`src/rtl/fifo_pkg.sv`:
```
// Shared pointer-encoding helpers for the dual-clock FIFO (read and write handlers).
// Functions operate on 32-bit words; callers zero-extend narrower pointers and
// truncate the result back to pointer width.
package fifo_pkg;

  localparam int CONV_W = 32;

  // Binary to reflected Gray code.
  function automatic logic [CONV_W-1:0] bin2gray(input logic [CONV_W-1:0] bin);
    return bin ^ (bin >> 1);
  endfunction

  // Reflected Gray code to binary: each bit is the XOR of all Gray bits at or above it.
  function automatic logic [CONV_W-1:0] gray2bin(input logic [CONV_W-1:0] gray);
    logic [CONV_W-1:0] bin;
    bin = '0;
    bin[CONV_W-1] = gray[CONV_W-1];
    for (int i = CONV_W - 2; i >= 0; i--) begin
      bin[i] = bin[i+1] ^ gray[i];
    end
    return bin;
  endfunction

endpackage

```
`src/rtl/gray_to_bin.sv`:
```
// Combinational Gray-to-binary converter of arbitrary width.
// Each output bit is the XOR-reduction of the Gray bits from itself up to the MSB,
// which keeps every bit independent (no ripple through the output vector).
module gray_to_bin #(
  parameter int WIDTH = 17
) (
  input  logic [WIDTH-1:0] gray,
  output logic [WIDTH-1:0] bin
);

  for (genvar i = 0; i < WIDTH; i++) begin : g_bit
    assign bin[i] = ^gray[WIDTH-1:i];
  end

endmodule

```
`src/rtl/fifo_read_handler.sv`:
```
// Read-side pointer and flag logic of the dual-clock FIFO.
// Owns the binary read pointer (memory read address) and the Gray read pointer
// sent to the write domain. Brings the write domain's Gray pointer into clk through
// a plain flop chain and derives empty, almost_empty, fill_level and underflow.
// Flags are computed from the post-read pointer so the final entry's read sets
// empty on the same edge, and a freshly written entry only becomes visible once
// it has crossed the synchroniser (conservative: never falsely non-empty).
module fifo_read_handler
  import fifo_pkg::*;
#(
  parameter int PTR_WIDTH     = 16,
  parameter int SYNC_STAGES   = 2,
  parameter int AEMPTY_THRESH = 4
) (
  input  logic                 clk,
  input  logic                 rstn,
  input  logic [PTR_WIDTH:0]   wr_gray_ptr,
  input  logic                 rd_en,
  output logic                 empty,
  output logic                 almost_empty,
  output logic                 underflow,
  output logic [PTR_WIDTH:0]   fill_level,
  output logic [PTR_WIDTH:0]   bin_rd_ptr,
  output logic [PTR_WIDTH:0]   gray_rd_ptr
);

  localparam int PW1 = PTR_WIDTH + 1;

  (* ASYNC_REG = "TRUE" *) logic [PTR_WIDTH:0] sync_q [SYNC_STAGES];

  logic [PTR_WIDTH:0] wr_gray_sync;
  logic [PTR_WIDTH:0] wr_bin_sync;
  logic [PTR_WIDTH:0] rd_next;
  logic [PTR_WIDTH:0] gray_next;
  logic [PTR_WIDTH:0] level_next;
  logic               rd_accept;

  // First synchroniser stage captures the asynchronous Gray write pointer.
  always_ff @(posedge clk or negedge rstn) begin
    if (!rstn) sync_q[0] <= '0;
    else       sync_q[0] <= wr_gray_ptr;
  end

  // Remaining synchroniser stages: straight flop-to-flop, no logic in between.
  for (genvar s = 1; s < SYNC_STAGES; s++) begin : g_sync
    always_ff @(posedge clk or negedge rstn) begin
      if (!rstn) sync_q[s] <= '0;
      else       sync_q[s] <= sync_q[s-1];
    end
  end

  assign wr_gray_sync = sync_q[SYNC_STAGES-1];

  gray_to_bin #(.WIDTH(PW1)) u_wr_g2b (
    .gray (wr_gray_sync),
    .bin  (wr_bin_sync)
  );

  // Next-pointer and flag values; a read is only accepted against the registered empty.
  always_comb begin
    rd_accept  = rd_en & ~empty;
    rd_next    = bin_rd_ptr + {{PTR_WIDTH{1'b0}}, rd_accept};
    gray_next  = PW1'(bin2gray(CONV_W'(rd_next)));
    level_next = wr_bin_sync - rd_next;
  end

  // Pointer and flag registers, all updated on the same edge.
  always_ff @(posedge clk or negedge rstn) begin
    if (!rstn) begin
      bin_rd_ptr   <= '0;
      gray_rd_ptr  <= '0;
      empty        <= 1'b1;
      almost_empty <= 1'b1;
      fill_level   <= '0;
      underflow    <= 1'b0;
    end else begin
      bin_rd_ptr   <= rd_next;
      gray_rd_ptr  <= gray_next;
      empty        <= (gray_next == wr_gray_sync);
      almost_empty <= (level_next <= PW1'(AEMPTY_THRESH));
      fill_level   <= level_next;
      underflow    <= rd_en & empty;
    end
  end

endmodule

```
`config.mk`:
```
export PLATFORM = asap7
export DESIGN_NAME = fifo_read_handler
export DESIGN_NICKNAME = d
export VERILOG_FILES = /design/src/rtl/fifo_pkg.sv /design/src/rtl/gray_to_bin.sv /design/src/rtl/fifo_read_handler.sv
export SDC_FILE = /design/constraint.sdc
export NUM_CORES = 1
export LEC_CHECK = 0
export ABC_CLOCK_PERIOD_IN_PS = 1530
export BUFFER_PORTS_ARGS = -buffer_cell BUFx4_ASAP7_75t_R
export CAP_MARGIN = 20
export CORE_UTILIZATION = 60
export CORNER = WC
export CTS_CLUSTER_SIZE = 25
export DETAILED_ROUTE_END_ITERATION = 7
export GPL_ROUTABILITY_DRIVEN = 0
export PLACE_DENSITY = 0.84
export SLEW_MARGIN = 10
export SYNTH_ARGS = -nofsm -noshare
export SYNTH_HDL_FRONTEND = slang
export SYNTH_SLANG_ARGS = --single-unit
```
`constraint.sdc`:
```
# times in ps, capacitances in fF
create_clock -name clk -period 1530 [get_ports clk]
set_input_delay 153 -clock clk [delete_from_list [all_inputs] [get_ports clk]]
set_output_delay 153 -clock clk [all_outputs]
set_load 10 [all_outputs]
```
==> run metrics <==
run status=finished, final reports clean; Post-Synthesis Cells=471; RSZ-0062 raised after global routing=no; first-pass GRT wire length=1840 um; GRT Overall Usage=0.0851; Req. time, crit path=1598 ps; FMAX=1090 MHz; crit path max fanout=11; clock root buffer=BUFx4; most common cell in the netlist=INVx1; Max rail drop VDD=3.34 mV; DRT M2 WL=369 um; Synth warnings=1; worst path arrival time=982 ps; n_diodes=0; wire per inst=1.53 um; final worst path period need=915 ps; PwrDens=3660 nW/um^2; postcts setup bufs=0; Worst Skew=7.17 ps; CP Buf/Inv Count=2; LEAKAGE=876 nW; Vias=4261; Synth cell types=41; Clk pin slew, worst setup/hold paths=38 ps; largest net degree at the start of global routing=63; remaining antenna violation count=0; # clock sinks=87; Die ar.=172 um^2; WS Path Type=register to register; Starting Density=0.619; CORE AREA=120 um^2; DRC Markers=0; placed cells=708; Worst-Margin Slew=216 ps; dominant synthesized flop cell=DFFASRHQNx1; top cells by count, synth=99 x INVx1, 87 x DFFASRHQNx1, 74 x XNOR2x2; Setup violations, final=0; Max clock buf depth=2; Syn Area/Cell=0.157 um^2; IO Port Bufs=73; Critical Path Sink Type=register; Crit-path slowest cell=DFFASRHQNx1; Nets=660; M3 wire len=563 um; vias per cell=5.89; largest cells by area after synthesis=DFFASRHQNx1 45%, XNOR2x2 16%, INVx1 5.8%; CTS tree=done; H-tree levels=3; DP Area=87.3 um^2; synthesized cell area=74.0 um^2; Hold-fix buffers, CTS=0; asr flop ratio synth=1.00; CP top delay family=XOR/XNOR gates; M4 Wirelength=131 um; sequential area share after synthesis=0.446; non-filler cells, final=724; worst-path cell chain=XNOR2x1, XNOR2x1, XNOR2x2, XNOR2x1, XNOR2x2, INVx2, FAx1, INVx1, AO32x1, AO221x1, XNOR2x2, AND5x1, AND5x2, AND5x2; startpoint class of the critical path=register; Iter 0 DRT Violations=113; cts repair resizes=0; drt pass-1 iters=3; Power, Total=0.327 mW; Final Cell Area=89.3 um^2; share of layout cells above drive strength 1=0.416; maxcap violations=0; share of the synthesized area in the top cell type=0.446; final period utilization=0.598; FP Rows=40; hold crit path type=register to register; Die Ht=13.1 um; grt ovf=0; area delta synth->final=20.6%; Setup TNS=0 ps; vias in the first global route=4133; flops & latches, synth=87; DP Wirelength=912 um; max-slew violation count=0; CTS Buf Count=9; Worst slew margin=0.325; final wirelength=1110 um; Max stage delay on crit path=118 ps; final hold vios=0; latest clock arrival within the worst-skew pair=95 ps; I/O pins=74; cell taking the most area after synthesis=DFFASRHQNx1; die span in x=13.1 um
==> flip-flops by register name (all words and copies together) (netlist names) <==
register	count
underflow	1
sync_q	17
gray_rd_ptr	16
almost_empty	1
fill_level	17
bin_rd_ptr	17
empty	1
wr_gray_sync	17
==> report_power, final <==
group	total [mW]	internal, mW	switching, mW
clock network	0.0343	0.0172	0.0171
logic	0.221	0.101	0.120
registers	0.0715	0.0646	0.00663
==> worst reg2reg max path, stage delays in order, from the launching register on <==
cell         delay (ps)
DFFASRHQNx1         118
XNOR2x1              46
XNOR2x1              86
XNOR2x2              94
XNOR2x1              50
XNOR2x2              62
INVx2                23
FAx1                 50
INVx1                23
AO32x1               58
AO221x1              52
XNOR2x2              47
AND5x1               56
AND5x2               62
AND5x2               59
==> path summary, 6_finish.rpt <==
| path | from | endpoint | slack (ps) | cells past startpoint |
|---|---|---|---|---|
| worst max-delay path | wr_gray_sync[15] | almost_empty | 615 | 14 |
| worst min-delay path | sync_q[25] | wr_gray_sync[8] | 60 | 1 |
| worst max register to register | wr_gray_sync[15] | almost_empty | 615 | 14 |
| worst min register to register | sync_q[25] | wr_gray_sync[8] | 60 | 1 |
| max in group asynchronous | rstn | empty | 1198 | 2 |
| min in group asynchronous | rstn | sync_q[19] | 96 | 1 |
==> metrics by stage <==
stage / worst slack [ps] / util / hold slack [ps]
2_1_floorplan: 687 / - / 67.2
3_3_place_gp: 633 / 0.730 / 67.3
3_5_place_dp: 621 / 0.730 / 67.6
4_1_cts: 615 / 0.747 / 59.8
5_1_grt: 590 / 0.747 / 55.0
6_report: 615 / 0.747 / 60.1
==> cell usage in the layout, fill, tap and decap left out, types with 2 or more instances in the layout <==
cell type    Yosys  routed
AND4x1           6       6
AO32x1           3       3
TIEHIx1          1      87
OA21x2          11      11
BUFx10           0       3
OR4x1            7       7
OA31x2           3       3
OA211x2          7       7
AND5x2           2       2
AND5x1           2       2
INVx2            2       2
AOI21x1          4       4
MAJx2           10      10
NOR2x1          16      16
OAI21x1          2       2
DFFASRHQNx1     87      87
OR2x2           15      15
XNOR2x2         74      74
XOR2x1           2       2
NAND2x1         13      13
AND2x2          21      21
AO21x2           2       2
INVx3            2       4
AO221x1          3       3
NAND3x1          2       2
AND3x1           8       8
XNOR2x1         18      18
INVx1           99      99
XOR2x2          24      24
OR3x1            8       8
BUFx4            0      82
AO21x1           4       4
NOR3x1           3       3
==> layer usage <==
metal	share of wire	track usage
M7	0	0
M6	0	0
M5	0.038	0.0338
M4	0.12	0.0346
M3	0.51	0.172
M2	0.33	0.180
==> cell type report <==
cell class / count / area (um^2)
Clock inverter: 3 / 0.248
Tap cell: 80 / 2.33
Clock buffer: 13 / 1.71
Inverter: 104 / 4.68
Multi-Input combinational cell: 276 / 36.0
Sequential cell: 87 / 33.0
Timing Repair Buffer: 74 / 7.52
Tie cell: 87 / 3.81
Fill cell: 586 / 30.3
==> kinds of logic after synthesis <==
| group | after synthesis | share of synthesized area |
|---|---|---|
| xor+xnor | 118 | 0.260 |
| buf+inv | 107 | 0.0674 |
| simple gates | 107 | 0.142 |
| flops | 87 | 0.446 |
| compound gates | 40 | 0.0644 |
| fa+ha+maj | 11 | 0.0205 |
| other cells | 1 | 0.000591 |
Note: power is estimated with default switching activity, not from simulation.
